`config.mk`:
```
export PLATFORM = asap7
export DESIGN_NAME = uart_out_buffer
export DESIGN_NICKNAME = d
export VERILOG_FILES = /design/src/rtl/uart_out_buffer.sv
export SDC_FILE = /design/constraint.sdc
export NUM_CORES = 1
export LEC_CHECK = 0
export BUFFER_PORTS_ARGS = -buffer_cell BUFx2_ASAP7_75t_R
export CAP_MARGIN = 20
export CORE_ASPECT_RATIO = 2
export CORE_MARGIN = 0.75
export CORE_UTILIZATION = 40
export CORNER = WC
export CTS_CLUSTER_DIAMETER = 10
export CTS_CLUSTER_SIZE = 28
export DETAILED_ROUTE_END_ITERATION = 7
export GPL_TIMING_DRIVEN = 1
export PLACE_DENSITY_LB_ADDON = 0.08
export SLEW_MARGIN = 20
export SYNTH_ARGS = -nofsm -noshare
export SYNTH_HDL_FRONTEND = slang
export SYNTH_SLANG_ARGS = --single-unit
```
`constraint.sdc`:
```
# times in ps, capacitances in fF
create_clock -name clk -period 640 [get_ports clk]
set_clock_uncertainty 5 [all_clocks]
set_input_delay 128 -clock clk [delete_from_list [all_inputs] [get_ports clk]]
set_output_delay 128 -clock clk [all_outputs]
set_load 1 [all_outputs]
```
`src/rtl/uart_out_buffer.sv`:
```
// uart_out_buffer: buffers core OUT bytes in a FIFO and sends them as 8N1 UART frames, LSB first
// Ports:
//   clk        - clock
//   rstn       - synchronous active-low reset
//   out_req    - core output request; one byte per high pulse, however long
//   out_data   - core output word; only [7:0] is transmitted
//   out_busy   - FIFO full; the core stalls OUT while high
//   txd        - UART serial output, idles high
//   fifo_count - current FIFO occupancy (debug)
module uart_out_buffer #(
    parameter int CLK_PER_BIT    = 868,
    parameter int FIFO_DEPTH_LOG = 4
) (
    input  logic                    clk,
    input  logic                    rstn,
    input  logic                    out_req,
    input  logic [31:0]             out_data,
    output logic                    out_busy,
    output logic                    txd,
    output logic [FIFO_DEPTH_LOG:0] fifo_count
);
    localparam int DEPTH = 1 << FIFO_DEPTH_LOG;
    localparam int CW = $clog2(CLK_PER_BIT);
    localparam logic [CW-1:0] CYC_LAST = CW'(CLK_PER_BIT - 1);
    localparam logic [FIFO_DEPTH_LOG:0] FULL_COUNT = (FIFO_DEPTH_LOG + 1)'(DEPTH);

    typedef enum logic [1:0] {IDLE, START, DATA, STOP} state_t;

    logic [7:0]                r_mem [DEPTH];
    logic [FIFO_DEPTH_LOG-1:0] r_wptr;
    logic [FIFO_DEPTH_LOG-1:0] r_rptr;
    logic [FIFO_DEPTH_LOG:0]   r_count;
    logic                      r_armed;
    state_t                    r_state;
    logic [CW-1:0]             r_cyc;
    logic [2:0]                r_bit;
    logic [7:0]                r_shift;
    logic                      r_txd;
    logic                      w_full;
    logic                      w_push;
    logic                      w_pop;
    logic                      w_cyc_done;
    logic                      w_unused;

    assign w_full     = r_count == FULL_COUNT;
    // one byte per request pulse: r_armed drops on accept and re-arms once out_req goes low
    assign w_push     = out_req & r_armed & ~w_full;
    assign w_pop      = (r_state == IDLE) && (r_count != '0);
    assign w_cyc_done = r_cyc == CYC_LAST;
    assign w_unused   = ^out_data[31:8];

    assign out_busy   = w_full;
    assign fifo_count = r_count;
    assign txd        = r_txd;

    always_ff @(posedge clk) begin
        if (w_push) r_mem[r_wptr] <= out_data[7:0];
    end

    always_ff @(posedge clk) begin
        if (!rstn) begin
            r_wptr  <= '0;
            r_rptr  <= '0;
            r_count <= '0;
            r_armed <= 1'b1;
        end else begin
            if (w_push) r_wptr <= r_wptr + FIFO_DEPTH_LOG'(1);
            if (w_pop) r_rptr <= r_rptr + FIFO_DEPTH_LOG'(1);
            r_count <= r_count + (FIFO_DEPTH_LOG + 1)'(w_push) - (FIFO_DEPTH_LOG + 1)'(w_pop);
            r_armed <= ~out_req | (r_armed & ~w_push);
        end
    end

    // txd is loaded together with each state change so the line never glitches
    always_ff @(posedge clk) begin
        if (!rstn) begin
            r_state <= IDLE;
            r_cyc   <= '0;
            r_bit   <= '0;
            r_shift <= '0;
            r_txd   <= 1'b1;
        end else begin
            case (r_state)
                IDLE: begin
                    r_txd <= ~w_pop;
                    if (w_pop) begin
                        r_shift <= r_mem[r_rptr];
                        r_state <= START;
                        r_cyc   <= '0;
                    end
                end
                START: begin
                    r_cyc <= w_cyc_done ? '0 : r_cyc + CW'(1);
                    if (w_cyc_done) begin
                        r_state <= DATA;
                        r_bit   <= '0;
                        r_txd   <= r_shift[0];
                    end
                end
                DATA: begin
                    r_cyc <= w_cyc_done ? '0 : r_cyc + CW'(1);
                    if (w_cyc_done && r_bit == 3'd7) begin
                        r_state <= STOP;
                        r_txd   <= 1'b1;
                    end else if (w_cyc_done) begin
                        r_shift <= r_shift >> 1;
                        r_bit   <= r_bit + 3'd1;
                        r_txd   <= r_shift[1];
                    end
                end
                STOP: begin
                    r_cyc <= w_cyc_done ? '0 : r_cyc + CW'(1);
                    r_txd <= 1'b1;
                    if (w_cyc_done) r_state <= IDLE;
                end
                default: begin
                    r_state <= IDLE;
                    r_txd   <= 1'b1;
                end
            endcase
        end
    end
endmodule

```
# --- Word-level counts from Yosys, hierarchy flattened ---
# Memory sizes are Yosys's and may differ from the RTL's. A register that Yosys moved wholly into a read port is not among the register bits.
# Index checks and enable logic that the tools add are counted.
totals:
  register_bits: 38
  ram_bits: 128
  in_bits: 35
  output_inout_bits: 7
  wordCells: 72
  mem_count: 1
mem_list:
  columns: ["name", "depth", "word_bits", "rd", "rd_clocked_by_memory_dff", "wr", "line_no", "source"]
  rows:
  - ["r_mem", 16, 8, 1, 1, 1, "29", "logic [7:0] r_mem [DEPTH];"]
op_classes:
  addsub: 6
  eq_ne: 13
  n_mux: 24
  n_bitwise: 8
  reduce_logical: 11
ops:
  columns: ["cell", "count"]
  rows:
  - ["2-to-1 mux 8 bit", 3]
  - ["2-to-1 mux 10 bit", 2]
  - ["one-hot mux 10 bit (2 select lines)", 1]
  - ["one-hot mux 8 bit (2 select lines)", 1]
  - ["!= test 2 bit (second input constant)", 6]
  - ["AND reduction 4 bit", 3]
  - ["adder 10 x 1 -> 10 bit (second input constant)", 1]
  - ["== test 10 bit (second input constant)", 1]
  - ["2-to-1 mux 3 bit", 3]
  - ["adder 4 x 1 -> 4 bit (second input constant)", 2]
  - ["2-to-1 mux 2 bit", 4]
  - ["2-to-1 mux 4 bit", 2]
  - ["one-hot mux 2 bit (4 select lines)", 1]
  - ["one-hot mux 3 bit (2 select lines)", 1]
  - ["adder 5 x 1 -> 5 bit", 1]
  - ["== test 5 bit (second input constant)", 1]
  - ["2-to-1 mux 1 bit", 5]
  - ["nonzero test 5 bit", 1]
  - ["subtractor 5 x 1 -> 5 bit", 1]
  - ["== test 2 bit (second input constant)", 2]
  - ["inverter 1 bit", 4]
  - ["one-hot mux 1 bit (4 select lines)", 1]
  - ["nonzero test 2 bit", 2]
  - ["adder 3 x 1 -> 3 bit (second input constant)", 1]
  - ["other kinds (9)", 12]

# --- Logic depth before layout (Yosys ltp) ---
# Gate-level depths: netlist of run 1.
depth:
  depth_word: 6
  mapped_depth: 12

# --- Worst setup path after synthesis of run 1 ---
# Ideal clock, no wire load.
synth_path:
  kind: "reg2reg"
  start: "reg r_count[2] (netlist: fifo_count[2])"
  end: "reg r_count[4] (netlist: fifo_count[4])"
  arrival_time_ps: 535.8
  slack_ps: 71.0
  path_stages_with_launch: 13
  path_buffers: 1
  period_less_slack_ps: 569.0
  cell_sequence: "DFFHQNx1 > BUFx6f > AND4x2 > AO21x1 > AO21x1 > AND3x1 > OR2x2 > FAx1 > INVx1 > OR4x1 > OA21x2 > XNOR2x2 > AND2x2"
synth_via:
  elab_chain_cells: 5
synth_rtl:
  columns: ["item", "line_no", "source"]
  rows:
  - ["start, declared", "32", "logic [FIFO_DEPTH_LOG:0] r_count;"]
  - ["start signal, assigned", "69", "r_count <= r_count + (FIFO_DEPTH_LOG + 1)'(w_push) - (FIFO_DEPTH_LOG + 1)'(w_pop);"]
  - ["== test 5 bit", "45", "assign w_full = r_count == FULL_COUNT;"]
  - ["inverter 1 bit", "47", "assign w_push = out_req & r_armed & ~w_full;"]
  - ["bitwise AND 1 bit", "47", null]
  - ["adder 5 x 1 -> 5 bit", "69", null]
  - ["subtractor 5 x 1 -> 5 bit (*)", "69", null]
# Mark *: on every way between the ends. The rest lies on a longest branch, timed or not.
# A chain may end at the register's enable or synchronous reset.

# --- Worst setup path in the final report of run 1 ---
layout_path:
  start: "reg r_count[3] (netlist: fifo_count[3])"
  end: "reg r_count[4] (netlist: fifo_count[4])"
# Same word-level chain as after synthesis.

==> out/qor.tcl, run 1 <==
set qor(cts_max_level) 4
set qor(place.port_buffers) 17
set qor(arrival_ps) 679
set qor(syn-mean-instance-area_sq_um) 0.128
set qor(start_util) 0.403
set qor(row_count) 89
set qor(cts_resized) 0
set qor(start_point_of_the_worst_min_delay_path) {out_req}
set qor(ctsLongestPathBuffers) 2
set qor(crit_type) {register to register}
set qor(static-leakage-power_nw) 1600
set qor(total_of_fill_cells_in_the_finished_design) 1448
set qor(die_height_um) 25.6
set qor(synth_area_sq_um) 117
set qor(ys_ff_latch) 170
set qor(r2r_start) {fifo_count[3]}
set qor(gp_routability_congestion) 0.563
set qor(timing_worst_slew_pin_value_ps) 231
set qor(maxCapViolCount) 0
set qor(synth_cells) 910
set qor(fraction_of_post_synthesis_cell_area_in_the_top_cell_type_by_area) 0.425
set qor(grt.m3_usage) 0.217
set qor(netlist-cell-type-count) 32
set qor(synth-warning-count) 1
set qor(final-setup-viol-count) 0
set qor(insertedDiodeCount) 0
set qor(globalRoutem2Util) 0.174
set qor(initialDrtViolationCount) 147
set qor(grt_remaining_overflow) 0
set qor(slew_headroom) 0.279
set qor(numClockSinks) 170
set qor(power.density_cell_area_nw_per_um2) 7140
set qor(fin_ws_ps) 54.5
set qor(final.hold.worst_slack_ps) 66.4
set qor(tritoncts) {built}
set qor(design.die.area_sq_um) 348
set qor(cts.root.buffer_cell) {BUFx8_ASAP7_75t_R}
set qor(busiest_layer) {M3}
set qor(crit_start) {fifo_count[3]}
set qor(gr-usage-all-layers) 0.0923
set qor(setup_tns_ps) 0
set qor(ys_top_cells_by_area) {DFFHQNx1_ASAP7_75t_R 43%, AO21x1_ASAP7_75t_R 14%, NOR2x1_ASAP7_75t_R 9.3%}
set qor(yosys.cell_count.top_type) {AO21x1_ASAP7_75t_R}
set qor(detail_route.drc_violations) 0
set qor(cts-buffers-inserted) 17
set qor(grt_max_degree) 77
set qor(postLayoutCoreUtil) 0.439
set qor(crit_path_start_kind) {register}
set qor(vdd_drop_max_v) 0.00229
set qor(max_slew_violation_total_from_the_final_report) 0
set qor(final_antenna_net_count) 0
set qor(status) {finished clean}
set qor(die_width_um) 13.6
set qor(post-route-period-util) 0.915
set qor(core_area_sq_um) 289
set qor(final_period_minus_worst_setup_slack_ps) 586
set qor(first_pass_grt_wire_length_mm) 3.83
set qor(post-cts-setup-buffer-count) 0
set qor(clkSlewWorstSetupHoldPaths_ps) 19
set qor(dpl_worst_slack_ps) 52.6
set qor(finalWirelength_mm) 2.51
set qor(async_sr_flop_fraction) 0
set qor(yosysSeqAreaShare) 0.425
set qor(hold_violations) 0
set qor(grt_pass1_vias) 7047
set qor(signed_area_change_from_the_synthesized_netlist_to_the_final_layout_pct) 8.97
set qor(mappedNetlistNets) 946
set qor(post-synth-top-area-cell) {DFFHQNx1_ASAP7_75t_R}
set qor(cp_max_fo) 7
set qor(synth.cells.most_frequent) {186 x AO21x1_ASAP7_75t_R, 170 x DFFHQNx1_ASAP7_75t_R, 124 x NOR2x1_ASAP7_75t_R, 83 x AND2x2_ASAP7_75t_R, 66 x BUFx2_ASAP7_75t_R}
set qor(unrepaired_setup_endpoints_after_global_routing) {false}
set qor(num_vias) 7392
set qor(dominantRegCellSynth) {DFFHQNx1_ASAP7_75t_R}
set qor(final_layout_size_suffix_gt1_frac) 0.262
set qor(setup.worst_path.end_class) {register}
set qor(cts-hold-fix-buffers) 0
set qor(m4_usage) 0.0243
set qor(worst_ep_required_time_ps) 733
set qor(route.detailed.wl_per_inst_um) 2.32
set qor(insertion_delay_ps) 115
set qor(drt-vias-per-instance) 6.83
set qor(nNetsFinal) 928
set qor(pin_count) 42
set qor(fmaxAchievable_mhz) 1710
set qor(post-dp-hpwl_mm) 1.76
set qor(timing.hold.worst.class) {input pin to register}
set qor(detail_route.first_pass.iterations) 3
==> where the power goes <==
group	internal (mW)	total (mW)	switching, mW
clock	0.204	0.308	0.104
combinational	0.128	0.247	0.118
sequential	0.322	0.351	0.0284
total	0.655	0.906	0.250
==> placed cells by master, fill, tap and decap left out, types with 6 or more instances in the layout <==
master / count
OA211x2_ASAP7_75t_R: 35
OA21x2_ASAP7_75t_R: 29
NOR2x1_ASAP7_75t_R: 124
NAND2x1_ASAP7_75t_R: 36
AOI221x1_ASAP7_75t_R: 8
BUFx16f_ASAP7_75t_R: 16
AND3x1_ASAP7_75t_R: 30
INVx1_ASAP7_75t_R: 50
DFFHQNx1_ASAP7_75t_R: 169
AOI21x1_ASAP7_75t_R: 8
AO21x1_ASAP7_75t_R: 186
OR3x1_ASAP7_75t_R: 14
OAI21x1_ASAP7_75t_R: 18
XNOR2x2_ASAP7_75t_R: 8
BUFx2_ASAP7_75t_R: 31
AND4x1_ASAP7_75t_R: 6
AND2x2_ASAP7_75t_R: 83
==> final timing paths <==
path | to | slack, ps | cells after the start
worst max-delay path | fifo_count[4] | 54 | 11
worst min-delay path | r_armed | 66 | 3
worst max register to register | fifo_count[4] | 54 | 11
worst min register to register | r_bit[2] | 82 | 1
==> final cells by class <==
cell class,count,area [sq um],area share
inverters,52,2.33,0.0184
clock inverters,4,0.365,0.00287
multi-input cells,617,59.1,0.465
well taps,178,5.19,0.0409
flip-flops and latches,170,49.6,0.391
repair buffers,34,2.62,0.0207
clock buffers,28,7.77,0.0612
==> worst max-delay path, stage by stage (launching register included) <==
cell	delay (ps)
DFFHQNx1_ASAP7_75t_R	99
AND4x2_ASAP7_75t_R	85
INVx1_ASAP7_75t_R	20
AO21x1_ASAP7_75t_R	43
AND3x1_ASAP7_75t_R	33
OR2x2_ASAP7_75t_R	39
FAx1_ASAP7_75t_R	51
INVx1_ASAP7_75t_R	27
OR4x1_ASAP7_75t_R	62
OA21x2_ASAP7_75t_R	30
XNOR2x2_ASAP7_75t_R	43
AND2x2_ASAP7_75t_R	29
==> layer usage <==
metal	wire length (um)	vias to the layer above
M7	0	-
M6	0	0
M5	77	0
M4	135	43
M3	1420	234
M2	879	4101
M1	-	3014
==> state kept, by name, summed over array words and instances, names as in the netlist, named ones only <==
register and count:
r_cyc 10, r_wptr 4, r_rptr 4, txd 1
r_mem 128, r_armed 1, r_state 2, fifo_count 5
r_bit 3, r_shift 8
==> cell families (layout without fill, tap and decap cells) <==
family                   after synthesis  count (layout)  share of synthesized area
AND/OR/NAND/NOR                      310             310                      0.237
AO/OA/AOI/OAI                        293             293                      0.251
flip-flops                           170             170                      0.425
buffers and inverters                123             118                     0.0674
XOR/XNOR                              13              13                     0.0179
adder cells (fa/ha/maj)                1               1                    0.00175
==> metrics by stage <==
stage / instance area (sq um) / cells / total power [mW]
4_1_cts: 127 / 1083 / 0.913
2_1_floorplan: 117 / 910 / 0.578
3_3_place_gp: 119 / 1051 / 0.604
3_5_place_dp: 119 / 1051 / 0.607
6_report: 127 / 1083 / 0.906
5_1_grt: 127 / 1083 / 0.934
No activity file was read; power rests on OpenSTA's default activity.
==> run 2, diff against run 1 <==
- ABC_AREA: default -> 1
- BUFFER_PORTS_ARGS: -buffer_cell BUFx2_ASAP7_75t_R -> -buffer_cell BUFx4_ASAP7_75t_R
==> run 2 against run 1 <==
Clock power rose by 2%. Sequential cell count did not move. Utilization rose by 0.094 points. Wire length fell by 1.9%. Non-clock buffer count fell by 1. Sequential power rose by 6.6%. First-iteration DRC count rose by 8.8%. Cell count rose by 4.3%. Die area rose by 3.8%. Critical path type unchanged. Largest cell class unchanged.
==> out/qor.tcl, run 2 <==
set qor(status) {finished clean}
set qor(insertion_delay_ps) 116
set qor(synth_area_sq_um) 121
set qor(mappedNetlistNets) 975
set qor(slew_headroom) 0.195
set qor(post-layout-total-power_mw) 1.09
set qor(wl_m2_um) 915
set qor(post-cts-setup-buffer-count) 0
set qor(post-synth-top-area-cell) {DFFHQNx1_ASAP7_75t_R}
set qor(numPlacedInstances) 1096
set qor(synth_cells) 939
set qor(crit_start) {fifo_count[1]}
set qor(final-setup-viol-count) 0
set qor(timing.hold.worst.class) {input pin to register}
set qor(finalWirelength_mm) 2.47
set qor(reg2reg_depth) 11
set qor(synth-warning-count) 1
set qor(ys_ff_latch) 170
set qor(cts.root.buffer_cell) {BUFx8_ASAP7_75t_R}
set qor(place.port_buffers) 17
set qor(cts-buffers-inserted) 17
set qor(cts-hold-fix-buffers) 0
set qor(yosys.cell_count.top_type) {AO21x1_ASAP7_75t_R}
set qor(regMostFlops) {r_mem}
set qor(crit_top_cell) {OAI21x1_ASAP7_75t_R}
set qor(grt_max_degree) 65
set qor(drt-vias-per-instance) 6.73
set qor(tritoncts) {built}
set qor(final_antenna_net_count) 0
set qor(synth_fa_ha_area_frac) 0.00168
set qor(worst_path_dominant_cell_family) {compound AO/OA/AOI/OAI gates}
set qor(yosys.area_share.xor_xnor) 0.00132
set qor(final_common_cell) {AO21x1_ASAP7_75t_R}
set qor(cp_max_fo) 6
set qor(hold_violations) 0
set qor(synth-simple-area-share) 0.228
set qor(synth_comb_area_leader) {compound AO/OA/AOI/OAI gates}
set qor(numClockSinks) 170
set qor(post-dp-hpwl_mm) 1.68
set qor(synth_compound_gate_area_share) 0.297
set qor(syn-mean-instance-area_sq_um) 0.129
set qor(layout.cells.most_common_list) {218 x AO21x1_ASAP7_75t_R, 168 x DFFHQNx1_ASAP7_75t_R, 165 x NOR2x1_ASAP7_75t_R}
set qor(detail_route.first_pass.iterations) 3
set qor(path_depth) 11
set qor(yosysSeqAreaShare) 0.408
set qor(fraction_of_post_synthesis_cell_area_in_the_top_cell_type_by_area) 0.408
set qor(grt_remaining_overflow) 0
set qor(signed_area_change_from_the_synthesized_netlist_to_the_final_layout_pct) 9.60
set qor(setup.worst_path.end_class) {register}
set qor(flip_flop_count_of_the_largest_register_after_layout) 128
set qor(clkSlewWorstSetupHoldPaths_ps) 20
set qor(insertedDiodeCount) 0
set qor(postLayoutCoreUtil) 0.440
set qor(unrepaired_setup_endpoints_after_global_routing) {false}
set qor(pin_count) 42
set qor(num_vias) 7607
set qor(cts_max_level) 4
set qor(final_layout_size_suffix_gt1_frac) 0.128
set qor(first_pass_grt_wire_length_mm) 3.86
set qor(nNetsFinal) 971
set qor(async_sr_flop_fraction) 0
set qor(max_slew_violation_total_from_the_final_report) 0
set qor(wl_m4_um) 90
set qor(row_count) 91
set qor(design.die.area_sq_um) 361
set qor(vdd_drop_max_v) 0.00255
set qor(synth.cells.most_frequent) {218 x AO21x1_ASAP7_75t_R, 170 x DFFHQNx1_ASAP7_75t_R, 165 x NOR2x1_ASAP7_75t_R, 90 x AOI21x1_ASAP7_75t_R, 54 x INVx1_ASAP7_75t_R}
set qor(reg.largest.list) {r_mem (128), r_cyc (10), r_shift (8)}
set qor(fmaxAchievable_mhz) 1830
set qor(dominantRegCellSynth) {DFFHQNx1_ASAP7_75t_R}
set qor(crit_type) {register to register}
set qor(grt_pass1_vias) 7197
set qor(ctsLongestPathBuffers) 2
set qor(gr-usage-all-layers) 0.0876
set qor(final.hold.worst_slack_ps) 57.5
set qor(power.density_cell_area_nw_per_um2) 8200
set qor(start_util) 0.401
set qor(m3WireLength_mm) 1.42
set qor(netlist-cell-type-count) 27
set qor(cpMaxStageDelayCell) {DFFHQNx1_ASAP7_75t_R}
set qor(r2r_setup_slack_ps) 93
set qor(r2r_start) {fifo_count[1]}
set qor(maxCapViolCount) 0
set qor(static-leakage-power_nw) 1570
set qor(die_height_um) 26.1
set qor(worst_ep_required_time_ps) 738
set qor(timing_worst_slew_pin_value_ps) 258
set qor(detail_route.drc_violations) 0
set qor(ys_top_cells_by_area) {DFFHQNx1_ASAP7_75t_R 41%, AO21x1_ASAP7_75t_R 16%, NOR2x1_ASAP7_75t_R 12%}
set qor(crit_path_start_kind) {register}
set qor(path_cells) {AND2x4, NAND2x2, OAI21x1, NOR2x1, OAI21x1, FAx1, INVx1, AOI21x1, AO21x1, AND2x2, OA21x2}
set qor(cts_resized) 0
set qor(critical_path_capture_point) {fifo_count[4]}
set qor(post-route-period-util) 0.855
set qor(count_of_buffer_and_inverter_cells_on_the_critical_path) 1
set qor(setup_tns_ps) 0
set qor(route.detailed.wl_per_inst_um) 2.18
set qor(die_width_um) 13.8
set qor(initialDrtViolationCount) 160
set qor(core_area_sq_um) 303
set qor(arrival_ps) 645
set qor(final_period_minus_worst_setup_slack_ps) 547
set qor(fin_cells) 1130
set qor(gp_routability_congestion) 0.549
set qor(r2r-end) {fifo_count[4]}
set qor(cpPeakStageDelay_ps) 118
run 2: cell count changes in the layout (fill, tap and decap cells not counted), moves of 17 or more:
cell,change
BUFx2_ASAP7_75t_R,-19
OA21x2_ASAP7_75t_R,-20
AND2x2_ASAP7_75t_R,-67
NOR2x1_ASAP7_75t_R,+41
BUFx4_ASAP7_75t_R,+17
OAI21x1_ASAP7_75t_R,+25
AOI21x1_ASAP7_75t_R,+82
AO21x1_ASAP7_75t_R,+32
OA211x2_ASAP7_75t_R,-35
run 2: worst min path at each step:
stage | from | endpoint | slack (ps) | cells after the start
after floorplan | r_bit[2] | r_bit[2] | 74 | 1
after global placement | r_bit[2] | r_bit[2] | 78 | 1
after detailed placement | r_bit[2] | r_bit[2] | 79 | 1
after CTS | out_req | r_armed | 53 | 3
after global routing | out_req | r_armed | 53 | 3
final | out_req | r_armed | 57 | 3
run 2: per-layer routing:
metal | global-route usage | share of wire | up-vias
M4 | 0.0159 | 0.036 | 27
M7 | 0 | 0 | -
M2 | 0.171 | 0.37 | 4280
M3 | 0.210 | 0.58 | 181
M5 | 0.0221 | 0.015 | 0
M1 | - | - | 3119
M6 | 0 | 0 | 0
run 2: worst register-to-register path, stage by stage, from the launching register on:
cell and delay [ps]:
DFFHQNx1_ASAP7_75t_R 118, AND2x4_ASAP7_75t_R 49, NAND2x2_ASAP7_75t_R 22, OAI21x1_ASAP7_75t_R 51, NOR2x1_ASAP7_75t_R 49, OAI21x1_ASAP7_75t_R 34, FAx1_ASAP7_75t_R 33, INVx1_ASAP7_75t_R 45
AOI21x1_ASAP7_75t_R 23, AO21x1_ASAP7_75t_R 41, AND2x2_ASAP7_75t_R 33, OA21x2_ASAP7_75t_R 35
run 2: per-stage QoR:
step           cell area, sq um  setup WS, ps
6_report                    133          92.9
5_1_grt                     133          72.8
4_1_cts                     133          90.0
3_5_place_dp                124          94.4
3_3_place_gp                124           100
2_1_floorplan               121          98.5
run 2: logic make-up (layout without fill, tap and decap cells):
| kind of cell | Yosys count | after routing |
|---|---|---|
| buf+inv | 111 | 120 |
| xor+xnor | 1 | 1 |
| compound gates | 364 | 364 |
| simple gates | 292 | 292 |
| flops | 170 | 170 |
| fa+ha+maj | 1 | 1 |
run 2: power breakdown:
group,leakage (nW),switching [mW],total (mW),internal (mW)
sequential,535,0.0375,0.374,0.336
combinational,854,0.232,0.402,0.170
clock,177,0.109,0.313,0.205
run 2: cell type report:
class,count,area (sq um)
clock buffers,25,7.57
clock inverters,7,0.875
fillers,1538,169
inverters,55,2.49
multi-input cells,658,64.1
flip-flops and latches,170,49.6
well taps,182,5.31
repair buffers,33,3.12
==> run 3, diff against run 2 <==
- CORE_UTILIZATION: 40 -> 62
==> run 3 against run 2 <==
Cell count down 3.4%. Count of clock-buffer cells in the layout up 2. Design area decreased by 3.4%. Critical path depth unchanged. Via count is 0.51% higher. Sequential cell count stayed put. Register-to-register slack got worse by 11 ps. Clock power shrank 33%. Largest cell class unchanged. Largest power group unchanged.
==> out/qor.tcl, run 3 (synthesized netlist as in run 2, its figures left out) <==
set qor(reg.largest.list) {r_mem (128), r_cyc (10), r_shift (8)}
set qor(flip_flop_count_of_the_largest_register_after_layout) 128
set qor(static-leakage-power_nw) 1480
set qor(power.share.combinational) 0.407
set qor(hold-path-endpoint) {r_armed}
set qor(r2r_setup_slack_ps) 82
set qor(ctsLongestPathBuffers) 2
set qor(final_antenna_net_count) 0
set qor(fmaxAchievable_mhz) 1790
set qor(cts.root.buffer_cell) {BUFx4_ASAP7_75t_R}
set qor(insertedDiodeCount) 0
set qor(cts-buffers-inserted) 17
set qor(crit_path_start_kind) {register}
set qor(pin_count) 42
set qor(multi_input_comb_area_sq_um) 64.1
set qor(final_period_minus_worst_setup_slack_ps) 558
set qor(vdd_drop_max_v) 0.00387
set qor(cts_max_level) 4
set qor(seq_area_sq_um) 49.6
set qor(post-dp-hpwl_mm) 1.58
set qor(final.hold.worst_slack_ps) 42.7
set qor(finalWirelength_mm) 2.23
set qor(total_of_fill_cells_in_the_finished_design) 1035
set qor(hold_violations) 0
set qor(clock_power_frac) 0.212
set qor(start_util) 0.623
set qor(gr-usage-all-layers) 0.117
set qor(cp_max_fo) 6
set qor(gp_routability_congestion) 0.562
set qor(route.detailed.wl_per_inst_um) 2.04
set qor(timing.hold.worst.class) {input pin to register}
set qor(first_pass_grt_wire_length_mm) 3.56
set qor(setup_tns_ps) 0
set qor(crit_type) {register to register}
set qor(grt_max_degree) 65
set qor(post-cts-setup-buffer-count) 0
set qor(initialDrtViolationCount) 151
set qor(signed_area_change_from_the_synthesized_netlist_to_the_final_layout_pct) 5.92
set qor(clkSlewWorstSetupHoldPaths_ps) 23
set qor(insertion_delay_ps) 126
set qor(layout.cells.most_common_list) {218 x AO21x1_ASAP7_75t_R, 168 x DFFHQNx1_ASAP7_75t_R, 165 x NOR2x1_ASAP7_75t_R}
set qor(max_slew_violation_total_from_the_final_report) 0
set qor(wl_m2_um) 737
set qor(hold_path_depth) 3
set qor(post-route-period-util) 0.872
set qor(grt_pass1_vias) 7337
set qor(design.die.area_sq_um) 243
set qor(cts-hold-fix-buffers) 0
set qor(status) {finished clean}
set qor(reg2reg_depth) 11
set qor(detail_route.drc_violations) 0
set qor(detail_route.first_pass.iterations) 4
set qor(row_count) 73
set qor(wl_m4_um) 142
set qor(start_point_of_the_worst_min_delay_path) {out_req}
set qor(netSwitchingFraction) 0.360
set qor(drt-vias-per-instance) 7.00
set qor(arrival_ps) 678
set qor(place.port_buffers) 17
set qor(nNetsFinal) 970
set qor(timing_worst_slew_pin_value_ps) 235
set qor(cts_resized) 0
set qor(die_height_um) 21.3
set qor(core_area_sq_um) 195
set qor(final-setup-viol-count) 0
set qor(m3WireLength_mm) 1.31
set qor(final_common_cell) {AO21x1_ASAP7_75t_R}
set qor(internal-power_uw) 628
set qor(power.sequential.fraction) 0.380
set qor(tritoncts) {built}
set qor(grt_remaining_overflow) 0
set qor(p_sw_uw) 355
set qor(slew_headroom) 0.266
set qor(numClockSinks) 170
set qor(unrepaired_setup_endpoints_after_global_routing) {false}
set qor(worst_ep_required_time_ps) 760
set qor(maxCapViolCount) 0
set qor(regMostFlops) {r_mem}
set qor(setup.worst_path.end_class) {register}
set qor(die_width_um) 11.4
set qor(r2r_start) {fifo_count[1]}
set qor(power.density_cell_area_nw_per_um2) 7660
set qor(final_layout_size_suffix_gt1_frac) 0.125
set qor(r2r-end) {fifo_count[4]}
set qor(num_vias) 7646
run 3: area by class of cell:
class                      instances  area share
clock buffer                      27      0.0376
sequential                       170       0.386
multi-input combinational        658       0.498
tap                              146      0.0331
inverter                          55      0.0192
clock inverter                     4     0.00227
timing repair buffer              32      0.0237
run 3: worst max-delay path by stage:
| stage | from | end | slack (ps) | cells after the start |
|---|---|---|---|---|
| 2_1_floorplan | r_state[0] | fifo_count[4] | 99 | 12 |
| 3_3_place_gp | out_req | fifo_count[4] | 70 | 12 |
| 3_5_place_dp | out_req | fifo_count[4] | 62 | 12 |
| 4_1_cts | fifo_count[1] | fifo_count[4] | 83 | 11 |
| 5_1_grt | fifo_count[1] | fifo_count[4] | 60 | 11 |
| 6_report | fifo_count[1] | fifo_count[4] | 82 | 11 |
run 3: metrics by stage:
stage | setup WS [ps] | cells | instance area (sq um) | utilization | power (mW)
final | 81.8 | 1092 | 129 | 0.660 | 0.984
after global routing | 59.9 | 1092 | 129 | 0.660 | 1.02
after CTS | 82.6 | 1092 | 129 | 0.660 | 0.988
after detailed placement | 62.3 | 1061 | 123 | 0.634 | 0.785
after global placement | 70.0 | 1061 | 123 | 0.634 | 0.778
after floorplan | 98.5 | 939 | 121 | - | 0.734
run 3: power by group through the flow:
stage | sequential, mW | clock [mW] | combinational (mW)
6_report | 0.375 | 0.209 | 0.401
4_1_cts | 0.375 | 0.210 | 0.403
2_1_floorplan | 0.376 | 0 | 0.358
3_5_place_dp | 0.383 | 0 | 0.402
5_1_grt | 0.378 | 0.218 | 0.422
3_3_place_gp | 0.382 | 0 | 0.396
run 3: layer usage:
metal | global-route usage | share of wire | vias to the layer above
M7 | 0 | 0 | -
M6 | 0 | 0 | 0
M5 | 0.0254 | 0.013 | 0
M4 | 0.0244 | 0.064 | 31
M3 | 0.278 | 0.59 | 294
M2 | 0.230 | 0.33 | 4205
M1 | - | - | 3116
run 3: worst max-delay path, stage by stage (launching register included):
cell                  delay [ps]
DFFHQNx1_ASAP7_75t_R         118
NAND2x1_ASAP7_75t_R           40
NOR2x1_ASAP7_75t_R            32
AOI21x1_ASAP7_75t_R           49
NOR2x1_ASAP7_75t_R            56
OAI21x1_ASAP7_75t_R           40
FAx1_ASAP7_75t_R              35
INVx1_ASAP7_75t_R             47
AOI21x1_ASAP7_75t_R           24
AO21x1_ASAP7_75t_R            41
AND2x2_ASAP7_75t_R            32
OA21x2_ASAP7_75t_R            36
